Note: the PDK is modified. The flow below ran on ASAP7 with modified .lib files, in which the cells' delays, pin capacitances and power were randomly rescaled. The results are therefore not those of the original ASAP7. The other PDK files (.lef, .gds, wire RC) are unchanged.

--- src/rtl/tilt_decoder_if.sv ---
// tilt_decoder_if: accelerometer samples in, filtered values and
// committed tilt direction out.
interface tilt_decoder_if;
  logic signed [11:0] acc_x;
  logic signed [11:0] acc_y;
  logic signed [11:0] acc_z;
  logic signed [11:0] filt_x;
  logic signed [11:0] filt_y;
  logic [2:0]         dir;
  logic               dir_valid;
  logic               ready;

  modport master (
    output acc_x, acc_y, acc_z,
    input  filt_x, filt_y, dir, dir_valid, ready
  );

  modport slave (
    input  acc_x, acc_y, acc_z,
    output filt_x, filt_y, dir, dir_valid, ready
  );
endinterface

--- src/rtl/tilt_decoder.sv ---
// tilt_decoder: moving-average filter, hysteretic tilt classifier, debounce.
// TILT_ZCHECK_EN adds a Z window; negative filtered Z forces FLAT.
module tilt_decoder #(
  parameter int unsigned AVG_LOG2 = 2,
  parameter logic [11:0] THRESH   = 12'd300,
  parameter logic [11:0] HYST     = 12'd100,
  parameter logic [3:0]  HOLD     = 4'd3
) (
  input logic           clk_25,
  input logic           rst,
  tilt_decoder_if.slave bus
);
  localparam int unsigned N  = 1 << AVG_LOG2;
  localparam int unsigned SW = 12 + AVG_LOG2;
`ifdef TILT_ZCHECK_EN
  localparam int unsigned NA = 3;
`else
  localparam int unsigned NA = 2;
`endif
  localparam logic [2:0] FLAT  = 3'd0;
  localparam logic [2:0] UP    = 3'd1;
  localparam logic [2:0] DOWN  = 3'd2;
  localparam logic [2:0] LEFT  = 3'd3;
  localparam logic [2:0] RIGHT = 3'd4;
  localparam logic [11:0] EXIT = THRESH - HYST;

  typedef enum logic [1:0] {
    FILL,
    TRACK,
    CONFIRM
  } state_t;

  state_t               state;
  logic signed [11:0]   win  [NA][N];
  logic signed [SW-1:0] sum  [NA];
  logic signed [11:0]   samp [NA];
  logic signed [11:0]   filt [NA];
  logic [4:0]           fill;
  logic [3:0]           cnt;
  logic [3:0]           n;
  logic [2:0]           dir;
  logic [2:0]           cand;
  logic [2:0]           cand_q;
  logic [2:0]           dom;
  logic [11:0]          mag_x;
  logic [11:0]          mag_y;
  logic [11:0]          m;
  logic                 x_dom;
  logic                 dir_valid;
  logic                 ready;

  always_comb begin
    samp[0] = bus.acc_x;
    samp[1] = bus.acc_y;
`ifdef TILT_ZCHECK_EN
    samp[2] = bus.acc_z;
`endif
    for (int a = 0; a < int'(NA); a++)
      filt[a] = 12'(sum[a] >>> AVG_LOG2);
  end

`ifndef TILT_ZCHECK_EN
  logic unused_z;
  assign unused_z = ^bus.acc_z;
`endif

  // Magnitude is unsigned so that -2048 maps to 2048.
  always_comb begin
    mag_x = filt[0][11] ? -filt[0] : filt[0];
    mag_y = filt[1][11] ? -filt[1] : filt[1];
    x_dom = mag_x >= mag_y;
    m     = x_dom ? mag_x : mag_y;
    dom   = x_dom ? (filt[0][11] ? LEFT : RIGHT)
                  : (filt[1][11] ? DOWN : UP);
    cand  = dir;
    unique case (1'b1)
      (m > THRESH): cand = dom;
      (m < EXIT):   cand = FLAT;
      default:      ;
    endcase
`ifdef TILT_ZCHECK_EN
    if (filt[2][11]) cand = FLAT;
`endif
    n = (cand == cand_q) ? cnt + 4'd1 : 4'd1;
  end

  always_ff @(posedge clk_25 or posedge rst) begin
    if (rst) begin
      state     <= FILL;
      fill      <= '0;
      cnt       <= '0;
      cand_q    <= FLAT;
      dir       <= FLAT;
      dir_valid <= 1'b0;
      ready     <= 1'b0;
      for (int a = 0; a < int'(NA); a++) begin
        sum[a] <= '0;
        for (int i = 0; i < int'(N); i++)
          win[a][i] <= '0;
      end
    end else begin
      for (int a = 0; a < int'(NA); a++) begin
        sum[a] <= sum[a] + SW'(samp[a]) - SW'(win[a][N-1]);
        win[a][0] <= samp[a];
        for (int i = 1; i < int'(N); i++)
          win[a][i] <= win[a][i-1];
      end
      cand_q    <= cand;
      dir_valid <= 1'b0;
      unique case (state)
        FILL: begin
          fill <= fill + 5'd1;
          if (fill + 5'd1 == 5'(N)) begin
            state <= TRACK;
            ready <= 1'b1;
          end
        end
        default: begin
          if (cand != dir) begin
            if (n == HOLD) begin
              dir       <= cand;
              dir_valid <= 1'b1;
              cnt       <= '0;
              state     <= TRACK;
            end else begin
              cnt   <= n;
              state <= CONFIRM;
            end
          end else begin
            cnt   <= '0;
            state <= TRACK;
          end
        end
      endcase
    end
  end

  assign bus.filt_x    = filt[0];
  assign bus.filt_y    = filt[1];
  assign bus.dir       = dir;
  assign bus.dir_valid = dir_valid;
  assign bus.ready     = ready;
endmodule

--- src/flat_wrapper.sv ---
// flat-port wrapper written by rule: the top's interface ports become plain ports
module tilt_decoder_flat 
#(
  parameter int unsigned AVG_LOG2 = 2,
  parameter logic [11:0] THRESH   = 12'd300,
  parameter logic [11:0] HYST     = 12'd100,
  parameter logic [3:0]  HOLD     = 4'd3
)
  (clk_25, rst, bus_acc_x, bus_acc_y, bus_acc_z, bus_filt_x, bus_filt_y, bus_dir, bus_dir_valid, bus_ready);
  tilt_decoder_if bus_i ();
  input logic clk_25;
  input logic rst;
  input wire logic [$bits(bus_i.acc_x)-1:0] bus_acc_x;
  input wire logic [$bits(bus_i.acc_y)-1:0] bus_acc_y;
  input wire logic [$bits(bus_i.acc_z)-1:0] bus_acc_z;
  output wire logic [$bits(bus_i.filt_x)-1:0] bus_filt_x;
  output wire logic [$bits(bus_i.filt_y)-1:0] bus_filt_y;
  output wire logic [$bits(bus_i.dir)-1:0] bus_dir;
  output wire logic [$bits(bus_i.dir_valid)-1:0] bus_dir_valid;
  output wire logic [$bits(bus_i.ready)-1:0] bus_ready;
  assign bus_i.acc_x = bus_acc_x;
  assign bus_i.acc_y = bus_acc_y;
  assign bus_i.acc_z = bus_acc_z;
  assign bus_filt_x = bus_i.filt_x;
  assign bus_filt_y = bus_i.filt_y;
  assign bus_dir = bus_i.dir;
  assign bus_dir_valid = bus_i.dir_valid;
  assign bus_ready = bus_i.ready;
  tilt_decoder #(.AVG_LOG2(AVG_LOG2), .THRESH(THRESH), .HYST(HYST), .HOLD(HOLD)) u_core (.clk_25(clk_25), .rst(rst), .bus(bus_i));
endmodule
--- config.mk ---
export PLATFORM = asap7
export DESIGN_NAME = tilt_decoder_flat
export DESIGN_NICKNAME = d
export VERILOG_FILES = /design/src/rtl/tilt_decoder_if.sv /design/src/rtl/tilt_decoder.sv /design/src/flat_wrapper.sv
export SDC_FILE = /design/constraint.sdc
export NUM_CORES = 1
export LEC_CHECK = 0
export BUFFER_PORTS_ARGS = -buffer_cell BUFx2_ASAP7_75t_R
export CAP_MARGIN = 20
export CORE_MARGIN = 1
export CORE_UTILIZATION = 36
export CORNER = TC
export CTS_CLUSTER_SIZE = 30
export DETAILED_ROUTE_END_ITERATION = 12
export GPL_ROUTABILITY_DRIVEN = 1
export PLACE_DENSITY = 0.54
export SLEW_MARGIN = 20
export SYNTH_ARGS = -nofsm -noshare
export SYNTH_HDL_FRONTEND = slang
export SYNTH_SLANG_ARGS = --single-unit
export TC_NLDM_LIB_FILES = /design/modified/asap7sc7p5t_AO_RVT_TT_nldm_211120.lib /design/modified/asap7sc7p5t_INVBUF_RVT_TT_nldm_220122.lib /design/modified/asap7sc7p5t_OA_RVT_TT_nldm_211120.lib /design/modified/asap7sc7p5t_SIMPLE_RVT_TT_nldm_211120.lib /design/modified/asap7sc7p5t_SEQ_RVT_TT_nldm_220123.lib
--- constraint.sdc ---
# times in ps, capacitances in fF
create_clock -name clk_25 -period 1320 [get_ports clk_25]
set_input_delay 132 -clock clk_25 [delete_from_list [all_inputs] [get_ports clk_25]]
set_output_delay 132 -clock clk_25 [all_outputs]
set_load 2 [all_outputs]
--- asap7_excerpts/config.mk ---
# Some lines of asap7/config.mk
# The design's config.mk overrides what is set with ?=.
export DONT_USE_CELLS          = *x1p*_ASAP7* *xp*_ASAP7*
export DONT_USE_CELLS          += SDF* ICG*
export PLACE_DENSITY ?= 0.60
export MIN_ROUTING_LAYER       ?= M2
export MIN_CLK_ROUTING_LAYER   ?= M4
export MAX_ROUTING_LAYER       ?= M7
--- asap7_excerpts/tech.lef ---
# Some lines of asap7/lef/asap7_tech_1x_201209.lef
LAYER M1
  TYPE ROUTING ;
  DIRECTION VERTICAL ;
  PITCH 0.036 ;
  WIDTH 0.018 ;
END M1
LAYER M2
  TYPE ROUTING ;
  DIRECTION HORIZONTAL ;
  WIDTH 0.018 ;
  PITCH 0.045 0.036 ;
END M2
LAYER M3
  TYPE ROUTING ;
  DIRECTION VERTICAL ;
  PITCH 0.036 ;
  WIDTH 0.018 ;
END M3
LAYER M4
  TYPE ROUTING ;
  DIRECTION HORIZONTAL ;
  PITCH 0.048 ;
  WIDTH 0.024 ;
END M4
LAYER M5
  TYPE ROUTING ;
  DIRECTION VERTICAL ;
  PITCH 0.048 ;
  WIDTH 0.024 ;
END M5
LAYER M6
  TYPE ROUTING ;
  DIRECTION HORIZONTAL ;
  PITCH 0.064 ;
  WIDTH 0.032 ;
END M6
LAYER M7
  TYPE ROUTING ;
  DIRECTION VERTICAL ;
  PITCH 0.064 ;
  WIDTH 0.032 ;
  TYPE ROUTING ;
  DIRECTION VERTICAL ;
END M7
# Some lines of asap7/lef/asap7sc7p5t_28_R_1x_220121a.lef
SITE asap7sc7p5t
  CLASS CORE ;
  SIZE 0.054 BY 0.270 ;
END asap7sc7p5t
--- asap7_excerpts/setRC.tcl ---
# Some lines of asap7/setRC.tcl
# Resistance in kohm and capacitance in fF, per um of wire. Final timing uses extracted values instead.
set_layer_rc -layer M2 -resistance 4.62311E-02 -capacitance 1.84542E-01
set_layer_rc -layer M3 -resistance 3.63251E-02 -capacitance 1.53955E-01
set_layer_rc -layer M4 -resistance 2.03083E-02 -capacitance 1.89434E-01
set_layer_rc -layer M5 -resistance 1.93005E-02 -capacitance 1.71593E-01
set_layer_rc -layer M6 -resistance 1.18619E-02 -capacitance 1.76146E-01
set_layer_rc -layer M7 -resistance 1.25311E-02 -capacitance 1.47030E-01
set_wire_rc -signal -resistance 3.23151E-02 -capacitance 1.73323E-01
set_wire_rc -clock -resistance 5.13971E-02 -capacitance 1.44549E-01
--- asap7_excerpts/modified/cells.lib ---
/* modified .lib: these are not the original PDK's values */
/* Excerpt of the modified library that the flow read. Cells: for some kinds of gate, the type with
   the most total area after synthesis. It also covers part of the worst setup path after synthesis.
   Some of that path's arcs have their delay table, with only the index points near the path's slews
   and loads. Where several tables fit an arc's edges, the slowest sets its delay; tables that set
   no delay on this path are left out. The other tables are samples, cut to their first index
   points. All files have the units and conditions of the first. Everything else is left out. */
/* /design/modified/asap7sc7p5t_AO_RVT_TT_nldm_211120.lib (modified) */
library (asap7sc7p5t_AO_RVT_TT_nldm_211120) {
  delay_model : table_lookup;
  capacitive_load_unit (1,ff);
  leakage_power_unit : "1pW";
  time_unit : "1ps";
  voltage_unit : "1V";
  input_threshold_pct_fall : 50;
  input_threshold_pct_rise : 50;
  nom_voltage : 0.7;
  output_threshold_pct_fall : 50;
  output_threshold_pct_rise : 50;
  slew_lower_threshold_pct_fall : 10;
  slew_lower_threshold_pct_rise : 10;
  slew_upper_threshold_pct_fall : 90;
  slew_upper_threshold_pct_rise : 90;
  lu_table_template (delay_template_7x7_x1) {
    variable_1 : input_net_transition;
    variable_2 : total_output_net_capacitance;
  }
  cell (AO21x1_ASAP7_75t_R) {
    area : 0.08748;
    leakage_power () {
      value : 121.333;
    }
    pin (Y) {
      direction : output;
      function : "(A1 * A2) + (B)";
      max_capacitance : 46.08;
      timing () {
        related_pin : "A1";
        timing_sense : positive_unate;
        timing_type : combinational;
        cell_rise (delay_template_7x7_x1) {
          index_1 ("5, 10");
          index_2 ("0.72, 1.44, 2.88");
          values ( \
            "21.877, 26.171, 33.9734", \
            "23.3307, 27.6225, 35.4179" \
          );
        }
      }
    }
    pin (A1) {
      direction : input;
      capacitance : 0.628308;
    }
    pin (A2) {
      direction : input;
      capacitance : 0.644123;
    }
    pin (B) {
      direction : input;
      capacitance : 0.644933;
    }
  }
}
/* /design/modified/asap7sc7p5t_INVBUF_RVT_TT_nldm_220122.lib (modified) */
library (asap7sc7p5t_INVBUF_RVT_TT_nldm_211120) {
  lu_table_template (delay_template_7x7_x1) {
    variable_1 : input_net_transition;
    variable_2 : total_output_net_capacitance;
  }
  power_lut_template (power_template_7x7_x1) {
    variable_1 : input_transition_time;
    variable_2 : total_output_net_capacitance;
  }
  cell (BUFx2_ASAP7_75t_R) {
    area : 0.0729;
    leakage_power () {
      value : 87.3126;
    }
    pin (Y) {
      direction : output;
      function : "A";
      max_capacitance : 92.16;
      timing () {
        related_pin : "A";
        timing_sense : positive_unate;
        timing_type : combinational;
        cell_rise (delay_template_7x7_x1) {
          index_1 ("5, 10");
          index_2 ("1.44, 2.88, 5.76");
          values ( \
            "20.2241, 24.1837, 31.319", \
            "22.3471, 26.2235, 33.4895" \
          );
        }
      }
    }
    pin (A) {
      direction : input;
      capacitance : 0.699905;
    }
  }
  cell (INVx1_ASAP7_75t_R) {
    area : 0.04374;
    leakage_power () {
      value : 31.2069;
    }
    pin (Y) {
      direction : output;
      function : "!A";
      max_capacitance : 46.08;
      timing () {
        related_pin : "A";
        timing_sense : negative_unate;
        timing_type : combinational;
        cell_rise (delay_template_7x7_x1) {
          index_1 ("40, 80, 160");
          index_2 ("1.44, 2.88, 5.76");
          values ( \
            "25.0453, 34.1657, 48.3539", \
            "34.0292, 46.8762, 65.7267", \
            "46.3487, 64.2038, 90.4727" \
          );
        }
        cell_fall (delay_template_7x7_x1) {
          index_1 ("5, 10, 20, 40, 80, 160");
          index_2 ("0.72, 1.44, 2.88, 5.76, 11.52");
          values ( \
            "7.26627, 10.1594, 15.8245, 27.1327, 49.7825", \
            "9.33275, 12.2931, 17.9525, 29.2205, 51.7408", \
            "12.2284, 16.1829, 22.2661, 33.5134, 56.1428", \
            "16.0555, 21.5653, 29.7457, 42.4093, 64.9226", \
            "21.0026, 28.6987, 40.1679, 57.0424, 82.3238", \
            "27.2474, 37.7991, 53.6823, 77.1112, 111.476" \
          );
        }
      }
      internal_power () {
        related_pin : "A";
        rise_power (power_template_7x7_x1) {
          index_1 ("5, 10, 20");
          index_2 ("0.72, 1.44");
          values ( \
            "0.0680826, 0.0698639", \
            "0.0650927, 0.0667733", \
            "0.0640444, 0.0651067" \
          );
        }
      }
    }
    pin (A) {
      direction : input;
      capacitance : 0.644725;
    }
  }
}
/* /design/modified/asap7sc7p5t_OA_RVT_TT_nldm_211120.lib (modified) */
library (asap7sc7p5t_OA_RVT_TT_nldm_211120) {
  lu_table_template (delay_template_7x7_x1) {
    variable_1 : input_net_transition;
    variable_2 : total_output_net_capacitance;
  }
  cell (OA21x2_ASAP7_75t_R) {
    area : 0.10206;
    leakage_power () {
      value : 113.806;
    }
    pin (Y) {
      direction : output;
      function : "(A1 * B) + (A2 * B)";
      max_capacitance : 92.16;
      timing () {
        related_pin : "A1";
        timing_sense : positive_unate;
        timing_type : combinational;
        cell_rise (delay_template_7x7_x1) {
          index_1 ("5, 10");
          index_2 ("1.44, 2.88");
          values ( \
            "23.5591, 27.6782", \
            "25.2578, 29.3741" \
          );
        }
      }
    }
    pin (A1) {
      direction : input;
      capacitance : 0.582418;
    }
    pin (A2) {
      direction : input;
      capacitance : 0.614136;
    }
    pin (B) {
      direction : input;
      capacitance : 0.601287;
    }
  }
}
/* /design/modified/asap7sc7p5t_SIMPLE_RVT_TT_nldm_211120.lib (modified) */
library (asap7sc7p5t_SIMPLE_RVT_TT_nldm_211120) {
  lu_table_template (delay_template_7x7_x1) {
    variable_1 : input_net_transition;
    variable_2 : total_output_net_capacitance;
  }
  power_lut_template (power_template_7x7_x1) {
    variable_1 : input_transition_time;
    variable_2 : total_output_net_capacitance;
  }
  cell (AND2x2_ASAP7_75t_R) {
    area : 0.08748;
    leakage_power () {
      value : 158.773;
    }
    pin (Y) {
      direction : output;
      function : "(A * B)";
      max_capacitance : 92.16;
      timing () {
        related_pin : "A";
        timing_sense : positive_unate;
        timing_type : combinational;
        cell_rise (delay_template_7x7_x1) {
          index_1 ("5, 10, 20");
          index_2 ("1.44, 2.88");
          values ( \
            "29.6286, 35.0921", \
            "31.4755, 36.9225", \
            "34.9955, 40.4331" \
          );
        }
      }
    }
    pin (A) {
      direction : input;
      capacitance : 0.488159;
    }
    pin (B) {
      direction : input;
      capacitance : 0.531585;
    }
  }
  cell (FAx1_ASAP7_75t_R) {
    area : 0.20412;
    leakage_power () {
      value : 256.749;
    }
    pin (CON) {
      direction : output;
      function : "(!A * !B) + (!A * !CI) + (!B * !CI)";
      max_capacitance : 46.08;
      timing () {
        related_pin : "CI";
        timing_sense : negative_unate;
        timing_type : combinational;
        when : "(!A * B)";
        cell_rise (delay_template_7x7_x1) {
          index_1 ("20, 40, 80");
          index_2 ("0.72, 1.44, 2.88");
          values ( \
            "30.2483, 37.9675, 52.921", \
            "38.6223, 46.6149, 61.5755", \
            "50.3576, 61.1247, 78.8932" \
          );
        }
      }
    }
    pin (SN) {
      direction : output;
      function : "(A * B * !CI) + (A * !B * CI) + (!A * B * CI) + (!A * !B * !CI)";
      max_capacitance : 46.08;
      timing () {
        related_pin : "CON";
        timing_sense : negative_unate;
        timing_type : combinational_fall;
        when : "(A * B * !CI)";
        cell_fall (delay_template_7x7_x1) {
          index_1 ("40, 80, 160");
          index_2 ("0.72, 1.44");
          values ( \
            "23.9554, 30.3587", \
            "31.2059, 40.0183", \
            "40.361, 52.3473" \
          );
        }
      }
    }
    pin (A) {
      direction : input;
      capacitance : 2.48467;
    }
    pin (B) {
      direction : input;
      capacitance : 2.71553;
    }
    pin (CI) {
      direction : input;
      capacitance : 2.03247;
    }
  }
  cell (MAJx2_ASAP7_75t_R) {
    area : 0.13122;
    pin (Y) {
      direction : output;
      function : "(A * B) + (A * C) + (B * C)";
      max_capacitance : 92.16;
      timing () {
        related_pin : "B";
        timing_sense : positive_unate;
        timing_type : combinational;
        when : "(A * !C)";
        cell_fall (delay_template_7x7_x1) {
          index_1 ("10, 20, 40, 80");
          index_2 ("1.44, 2.88");
          values ( \
            "39.3343, 43.9666", \
            "43.0822, 47.7378", \
            "51.3782, 55.9889", \
            "64.2673, 69.1278" \
          );
        }
      }
    }
    pin (A) {
      direction : input;
      capacitance : 0.81276;
    }
    pin (B) {
      direction : input;
      capacitance : 1.53369;
    }
    pin (C) {
      direction : input;
      capacitance : 1.30425;
    }
  }
  cell (NAND2x1_ASAP7_75t_R) {
    area : 0.08748;
    leakage_power () {
      value : 114.044;
    }
    pin (Y) {
      direction : output;
      function : "(!A) + (!B)";
      max_capacitance : 46.08;
      timing () {
        related_pin : "A";
        timing_sense : negative_unate;
        timing_type : combinational;
        cell_rise (delay_template_7x7_x1) {
          index_1 ("5, 10");
          index_2 ("0.72, 1.44, 2.88");
          values ( \
            "16.7071, 21.4795, 30.7877", \
            "19.4689, 24.3979, 33.6751" \
          );
        }
      }
    }
    pin (A) {
      direction : input;
      capacitance : 1.50508;
    }
    pin (B) {
      direction : input;
      capacitance : 1.5053;
    }
  }
  cell (NOR2x1_ASAP7_75t_R) {
    area : 0.08748;
    leakage_power () {
      value : 68.9328;
    }
    pin (Y) {
      direction : output;
      function : "(!A * !B)";
      max_capacitance : 46.08;
      timing () {
        related_pin : "A";
        timing_sense : negative_unate;
        timing_type : combinational;
        cell_rise (delay_template_7x7_x1) {
          index_1 ("5, 10, 20");
          index_2 ("0.72, 1.44");
          values ( \
            "13.2945, 17.3134", \
            "15.4483, 19.4989", \
            "18.8679, 23.3752" \
          );
        }
      }
    }
    pin (A) {
      direction : input;
      capacitance : 1.21165;
    }
    pin (B) {
      direction : input;
      capacitance : 1.23079;
    }
  }
  cell (OR3x1_ASAP7_75t_R) {
    area : 0.08748;
    leakage_power () {
      value : 81.0049;
    }
    pin (Y) {
      direction : output;
      function : "(A) + (B) + (C)";
      max_capacitance : 46.08;
      timing () {
        related_pin : "A";
        timing_sense : positive_unate;
        timing_type : combinational;
        cell_rise (delay_template_7x7_x1) {
          index_1 ("5, 10, 20");
          index_2 ("0.72, 1.44, 2.88");
          values ( \
            "16.0987, 19.8016, 26.8386", \
            "18.1263, 21.8222, 28.8704", \
            "21.605, 25.3099, 32.3658" \
          );
        }
      }
    }
    pin (A) {
      direction : input;
      capacitance : 0.751216;
    }
    pin (B) {
      direction : input;
      capacitance : 0.702389;
    }
    pin (C) {
      direction : input;
      capacitance : 0.702752;
    }
  }
  cell (TIEHIx1_ASAP7_75t_R) {
    area : 0.04374;
    leakage_power () {
      value : 0.499795;
    }
    pin (H) {
      direction : output;
      function : "1";
    }
  }
  cell (XNOR2x2_ASAP7_75t_R) {
    area : 0.16038;
    leakage_power () {
      value : 215.249;
    }
    pin (Y) {
      direction : output;
      function : "(A * B) + (!A * !B)";
      max_capacitance : 92.16;
      timing () {
        related_pin : "B";
        timing_sense : negative_unate;
        timing_type : combinational;
        when : "!A";
        cell_rise (delay_template_7x7_x1) {
          index_1 ("10, 20, 40");
          index_2 ("1.44, 2.88");
          values ( \
            "31.5216, 34.9989", \
            "34.6855, 38.189", \
            "39.9291, 43.4295" \
          );
        }
      }
      internal_power () {
        related_pin : "B";
        when : "!A";
        rise_power (power_template_7x7_x1) {
          index_1 ("5, 10, 20");
          index_2 ("1.44, 2.88, 5.76");
          values ( \
            "0.293815, 0.298517, 0.303139", \
            "0.291439, 0.295947, 0.300399", \
            "0.287941, 0.292449, 0.297154" \
          );
        }
      }
    }
    pin (A) {
      direction : input;
      capacitance : 1.15746;
    }
    pin (B) {
      direction : input;
      capacitance : 1.11901;
    }
  }
}
/* /design/modified/asap7sc7p5t_SEQ_RVT_TT_nldm_220123.lib (modified) */
library (asap7sc7p5t_SEQ_RVT_TT_nldm_220123) {
  lu_table_template (delay_template_7x7) {
    variable_1 : input_net_transition;
    variable_2 : total_output_net_capacitance;
  }
  power_lut_template (passive_power_template_7x1) {
    variable_1 : input_transition_time;
  }
  cell (DFFASRHQNx1_ASAP7_75t_R) {
    area : 0.37908;
    leakage_power () {
      value : 216.416;
    }
    pin (QN) {
      direction : output;
      function : "IQN";
      max_capacitance : 46.08;
      timing () {
        related_pin : "CLK";
        timing_sense : non_unate;
        timing_type : rising_edge;
        cell_rise (delay_template_7x7) {
          index_1 ("5, 10, 20");
          index_2 ("0.72, 1.44, 2.88");
          values ( \
            "79.4933, 87.5325, 100.752", \
            "82.1666, 90.2032, 103.432", \
            "87.3675, 95.4309, 108.646" \
          );
        }
      }
    }
    pin (CLK) {
      direction : input;
      capacitance : 0.481415;
      internal_power () {
        when : "(!D * !RESETN * !SETN * !QN)";
        rise_power (passive_power_template_7x1) {
          index_1 ("5, 10, 20");
          values ( \
            "0.144188, 0.142618, 0.139983" \
          );
        }
      }
    }
    pin (D) {
      direction : input;
      capacitance : 0.584146;
    }
    pin (RESETN) {
      direction : input;
      capacitance : 0.769382;
    }
    pin (SETN) {
      direction : input;
      capacitance : 1.12263;
    }
    ff (IQN,IQNN) {
      clear : "!SETN";
      clocked_on : "CLK";
      next_state : "!D";
      preset : "!RESETN";
    }
  }
}
# results with the modified .lib
# Cells and area after synthesis, for the excerpt's cell types
synth_cells_by_type:
  columns: ["lib_cell", "count", "total_area_um2"]
  rows:
  - ["DFFASRHQNx1", 143, 54.208]
  - ["XNOR2x2", 51, 8.179]
  - ["INVx1", 180, 7.873]
  - ["FAx1", 38, 7.757]
  - ["MAJx2", 20, 2.624]
  - ["AO21x1", 24, 2.100]
  - ["BUFx2", 25, 1.822]
  - ["AND2x2", 16, 1.400]
  - ["NAND2x1", 16, 1.400]
  - ["OA21x2", 10, 1.021]
  - ["NOR2x1", 11, 0.962]
  - ["OR3x1", 6, 0.525]
  - ["TIEHIx1", 1, 0.044]
  - ["types not in the excerpt (36)", 111, 14.609]
  - ["all cells", 652, 104.524]

# Cell delays on the worst setup path before layout
# No wires, ideal clock.
synth_path_start:
  path_kind: "input to register"
  input_arrival_ps: 132.0
synth_path_arcs:
  columns: ["lib_cell", "pins", "edges", "in_slew_ps", "fanout", "output_load_fF", "arc_delay_ps", "t_out_ps"]
  rows:
  - ["INVx1", "A -> Y", "rise -> fall", 0.0, 1, 2.48, 12.1, 144.1]
  - ["FAx1", "A -> CON", "fall -> rise", 21.7, 1, 2.48, 50.3, 194.4]
  - ["FAx1", "CON -> SN", "rise -> fall", 89.9, 1, 0.64, 31.4, 225.8]
  - ["INVx1", "A -> Y", "fall -> rise", 40.4, 1, 2.48, 31.8, 257.5]
  - ["FAx1", "A -> CON", "rise -> fall", 37.6, 1, 2.03, 40.0, 297.5]
  - ["FAx1", "CI -> CON", "fall -> rise", 55.4, 1, 0.64, 42.2, 339.7]
  - ["INVx1", "A -> Y", "rise -> fall", 69.2, 1, 2.03, 31.1, 370.8]
  - ["FAx1", "CI -> CON", "fall -> rise", 35.1, 1, 0.64, 35.7, 406.6]
  - ["INVx1", "A -> Y", "rise -> fall", 69.9, 1, 2.03, 31.3, 437.8]
  - ["FAx1", "CI -> CON", "fall -> rise", 35.2, 1, 0.64, 35.8, 473.6]
  - ["INVx1", "A -> Y", "rise -> fall", 67.3, 1, 2.03, 30.7, 504.4]
  - ["FAx1", "CI -> CON", "fall -> rise", 34.6, 1, 0.64, 35.5, 539.9]
  - ["INVx1", "A -> Y", "rise -> fall", 66.5, 2, 3.34, 39.1, 579.0]
  - ["FAx1", "CI -> CON", "fall -> rise", 44.6, 2, 1.80, 52.1, 631.1]
  - ["INVx1", "A -> Y", "rise -> fall", 94.5, 1, 1.30, 28.8, 659.9]
  - ["MAJx2", "C -> Y", "fall -> fall", 33.7, 1, 1.30, 45.6, 705.5]
  - ["MAJx2", "C -> Y", "fall -> fall", 19.2, 1, 2.03, 43.0, 748.5]
  - ["FAx1", "CI -> CON", "fall -> rise", 21.3, 1, 0.64, 30.0, 778.5]
  - ["INVx1", "A -> Y", "rise -> fall", 66.5, 2, 3.79, 41.5, 820.1]
  - ["FAx1", "A -> CON", "fall -> rise", 47.9, 2, 1.64, 50.4, 870.4]
  - ["INVx1", "A -> Y", "rise -> fall", 94.9, 1, 1.53, 31.2, 901.6]
  - ["MAJx2", "B -> Y", "fall -> fall", 36.1, 1, 1.30, 49.3, 951.0]
  - ["MAJx2", "C -> Y", "fall -> fall", 18.7, 1, 0.99, 39.5, 990.4]
  - ["XNOR2x2", "B -> Y", "fall -> rise", 16.5, 1, 0.58, 31.5, 1021.9]
synth_capture:
  arrival_time_ps: 1021.9
  required_time_ps: 1290.7
  path_slack_ps: 268.7

# results with the modified .lib
==> results by group <==
Status
  – Result of the run: finished, final reports clean

Floorplan
  – Initial Util: 36.71%
  – Floorplan Core Area: 284.7 um^2
  – Site row count: 62
  – I/O Pins: 67
  – Die Footprint: 362.5 um^2
  – Horiz. Die Dim: 19.04 um
  – Floorplan die height: 19.04 um

STA
  – Clock period minus worst slack: 1098 ps
  – Max Clock Freq: 0.9109 GHz
  – Setup skew after layout: 9.416 ps
  – Share of the cycle needed by the critical path after routing: 83.17%
  – Final number of max-transition violations: 0
  – Final TNS setup: 0 ps
  – RSZ-0062 raised after global routing: false
  – Number of failing hold endpoints at the final stage: 0
  – Relative slew margins: 27.36%
  – Slew at the pin closest to its max-slew limit: 232.4 ps
  – Setup violators final: 0

Setup path
  – Nature of the critical path startpoint: flop
  – Start-to-end type of the worst setup path: flop to flop
  – Critical R2R Launch: u_core.bus.filt_y[0]
  – Crit path max fanout: 7
  – Crit. Startpoint: u_core.bus.filt_y[0]
  – Worst EP arrival: 1182 ps
  – Setup crit end kind: flop
  – CP required: 1404 ps

Global routing
  – Pin count of the biggest net entering global routing: 82
  – Global-route usage over all layers: 5.643%
  – GRT Residual Overflow: 0
  – Vias in the first global route: 5,435
  – First-pass GRT wire length: 2.610 mm

Run
  – Maxcap violations: 0

Cells and area
  – Area Growth Syn to Fin: 16.43%
  – Nets@finish: 912
  – Design area: 121.7 um^2
  – Diodes inserted: 0
  – Fraction of final layout cells sized beyond drive strength 1: 27.95%

Detailed routing
  – Vias post-DR: 5,647
  – Post-route DRC violation count: 0
  – Average via count per standard cell: 5.810
  – First-pass detailed-route iteration total: 4
  – Average wire length per cell after detail routing: 1.587 um
  – DRC marker count from the first detailed-route iteration: 152
  – Detailed Route WL: 1.543 mm
  – Final ANT Viol Nets: 0

Synth
  – Post-synthesis cell type with the largest combined area: DFFASRHQNx1_ASAP7_75t_R
  – Post-synthesis share of cell area spent on and, or, nand and nor gates: 8.244%
  – Synth top area share: 51.86%
  – Post-synthesis share of cell area spent on xor and xnor gates: 9.667%
  – Top cell types by occurrence after synthesis: 180 x INVx1_ASAP7_75t_R, 143 x DFFASRHQNx1_ASAP7_75t_R, 51 x XNOR2x2_ASAP7_75t_R, 38 x FAx1_ASAP7_75t_R, 25 x BUFx2_ASAP7_75t_R
  – Most instantiated flip-flop cell in the synthesis netlist: DFFASRHQNx1_ASAP7_75t_R
  – Count leader, synth: INVx1_ASAP7_75t_R
  – Top area cells in the synthesized netlist: DFFASRHQNx1_ASAP7_75t_R 52%, XNOR2x2_ASAP7_75t_R 7.8%, INVx1_ASAP7_75t_R 7.5%
  – Post-Syn Instances: 652
  – Flip-flop and latch count after synthesis: 143
  – Register area share after synthesis: 51.86%
  – Syn_area_per_cell: 0.1603 um^2
  – Dominant combinational cell family by area after synthesis: buffers and inverters
  – Adder-cell share of the synthesized area: 10.07%
  – Netlist cell types: 49
  – Yosys warning count: 1
  – Fraction of the mapped netlist area in compound gates: 9.778%
  – Cell area after synthesis: 104.5 um^2
  – Share of synthesized flip-flops with an asynchronous set or reset: 100.0%

Clock tree
  – Post-CTS setup buffer count: 0
  – Insertion delay of the later-clocked pin in the worst-skew pair: 116 ps
  – Hold-fix buffers, CTS: 0
  – Clock tree root buffer cell: BUFx4_ASAP7_75t_R
  – CTS tree: built
  – CTS sink count: 143
  – Clock transition at the register clock pins on the worst setup and hold paths after CTS: 23 ps
  – Clock buffers created by TritonCTS: 17
  – Clock tree buffer depth: 2
  – Quantity of gates resized following cts: 0
  – CTS H-tree lvls: 4

Place
  – Port-buffer cells: 54
  – RePlAce Congestion: 0.5324
  – Placed cell area: 115.7 um^2
  – Detailed placement HPWL: 1.166 mm

Min path
  – Hold crit path type: input pin to flop
  – Hold_sp: bus_acc_y[6]
area by class of cell:
type | instances | area (um^2)
Clock buffer | 18 | 3.485
Tie cell | 143 | 6.255
Inverter | 182 | 8.034
Sequential cell | 143 | 54.21
Multi-Input combinational cell | 293 | 39.47
Clock inverter | 13 | 2.114
Tap cell | 124 | 3.616
Timing Repair Buffer | 56 | 4.520
Fill cell | 1485 | 163.0
cell usage in the layout (no fill, tap or decap), drive strengths merged, types with 2 or more instances in the layout:
cell type and instances:
OA22 3, AO31 5, AOI21 4, OA211 4
AND3 13, XNOR2 51, OR4 4, AND5 3
NOR2 11, AO32 5, OR3 6, TIEHI 143
AND2 17, AND4 12, OA21 10, AO21 27
OAI21 4, OR2 5, AO22 4, DFFASRHQN 143
NAND2 17, FA 38, AO33 3, AO221 2
XOR2 12, AOI22 5, MAJ 21, BUF 74
INV 191, CKINVDC 4
final timing paths:
| path | endpoint | slack [ps] | depth (start not counted) |
|---|---|---|---|
| worst min register to register | u_core.win[7] | 63 | 1 |
| worst max register to register | u_core.bus.filt_y[11] | 222 | 20 |
| worst max-delay path | u_core.bus.filt_y[11] | 222 | 20 |
| max in group asynchronous | u_core.cand_q[1] | 1076 | 4 |
| min in group asynchronous | u_core.win[39] | 27 | 2 |
| worst min-delay path | u_core.win[42] | 11 | 1 |
cell families (layout without fill, tap and decap cells):
logic type	count (synthesis)	in the layout
AND/OR/NAND/NOR	89	89
adder cells (fa/ha/maj)	59	59
XOR/XNOR	63	63
other	1	143
AO/OA/AOI/OAI	82	82
flip-flops	143	143
buffers and inverters	215	269
routing by layer:
layer	track usage (%)	vias up	wire, um
M7	0	-	0
M6	0	0	0
M5	1.826	0	43
M4	2.103	43	91
M3	10.83	171	771
M2	13.08	3318	637
M1	-	2115	-
worst max-delay path: stages, from the launching register on:
cell and delay (ps):
DFFASRHQNx1_ASAP7_75t_R 146, FAx1_ASAP7_75t_R 141, FAx1_ASAP7_75t_R 61, INVx1_ASAP7_75t_R 32, FAx1_ASAP7_75t_R 38, INVx1_ASAP7_75t_R 32, FAx1_ASAP7_75t_R 37, INVx1_ASAP7_75t_R 33
FAx1_ASAP7_75t_R 39, INVx1_ASAP7_75t_R 42, FAx1_ASAP7_75t_R 56, INVx1_ASAP7_75t_R 31, MAJx2_ASAP7_75t_R 47, MAJx2_ASAP7_75t_R 44, FAx1_ASAP7_75t_R 31, INVx1_ASAP7_75t_R 45
FAx1_ASAP7_75t_R 54, INVx1_ASAP7_75t_R 33, MAJx2_ASAP7_75t_R 52, MAJx2_ASAP7_75t_R 40, XNOR2x2_ASAP7_75t_R 32
state kept, by name, indices dropped and copies added, names as in the netlist:
name                  count
u_core.bus.ready          1
u_core.win               96
u_core.sum                4
u_core.bus.filt_y        12
u_core.fill               5
u_core.cnt                4
u_core.cand_q             3
u_core.state              2
u_core.bus.dir            3
u_core.bus.dir_valid      1
u_core.bus.filt_x        12
per-stage QoR:
| stage | hold slack [ps] | worst slack (ps) | instances | util, % |
|---|---|---|---|---|
| 2_1_floorplan | 72.55 | 268.7 | 794 | - |
| 3_5_place_dp | 72.97 | 190.4 | 940 | 40.62 |
| 6_report | 11.33 | 222.1 | 972 | 42.74 |
| 4_1_cts | 7.882 | 209.8 | 971 | 42.59 |
| 5_1_grt | 2.324 | 167.8 | 972 | 42.74 |
| 3_3_place_gp | 72.53 | 189.6 | 940 | 40.62 |
Power is not shown: default switching activity piles up to over one toggle a cycle in this logic, so the estimate is an artifact.
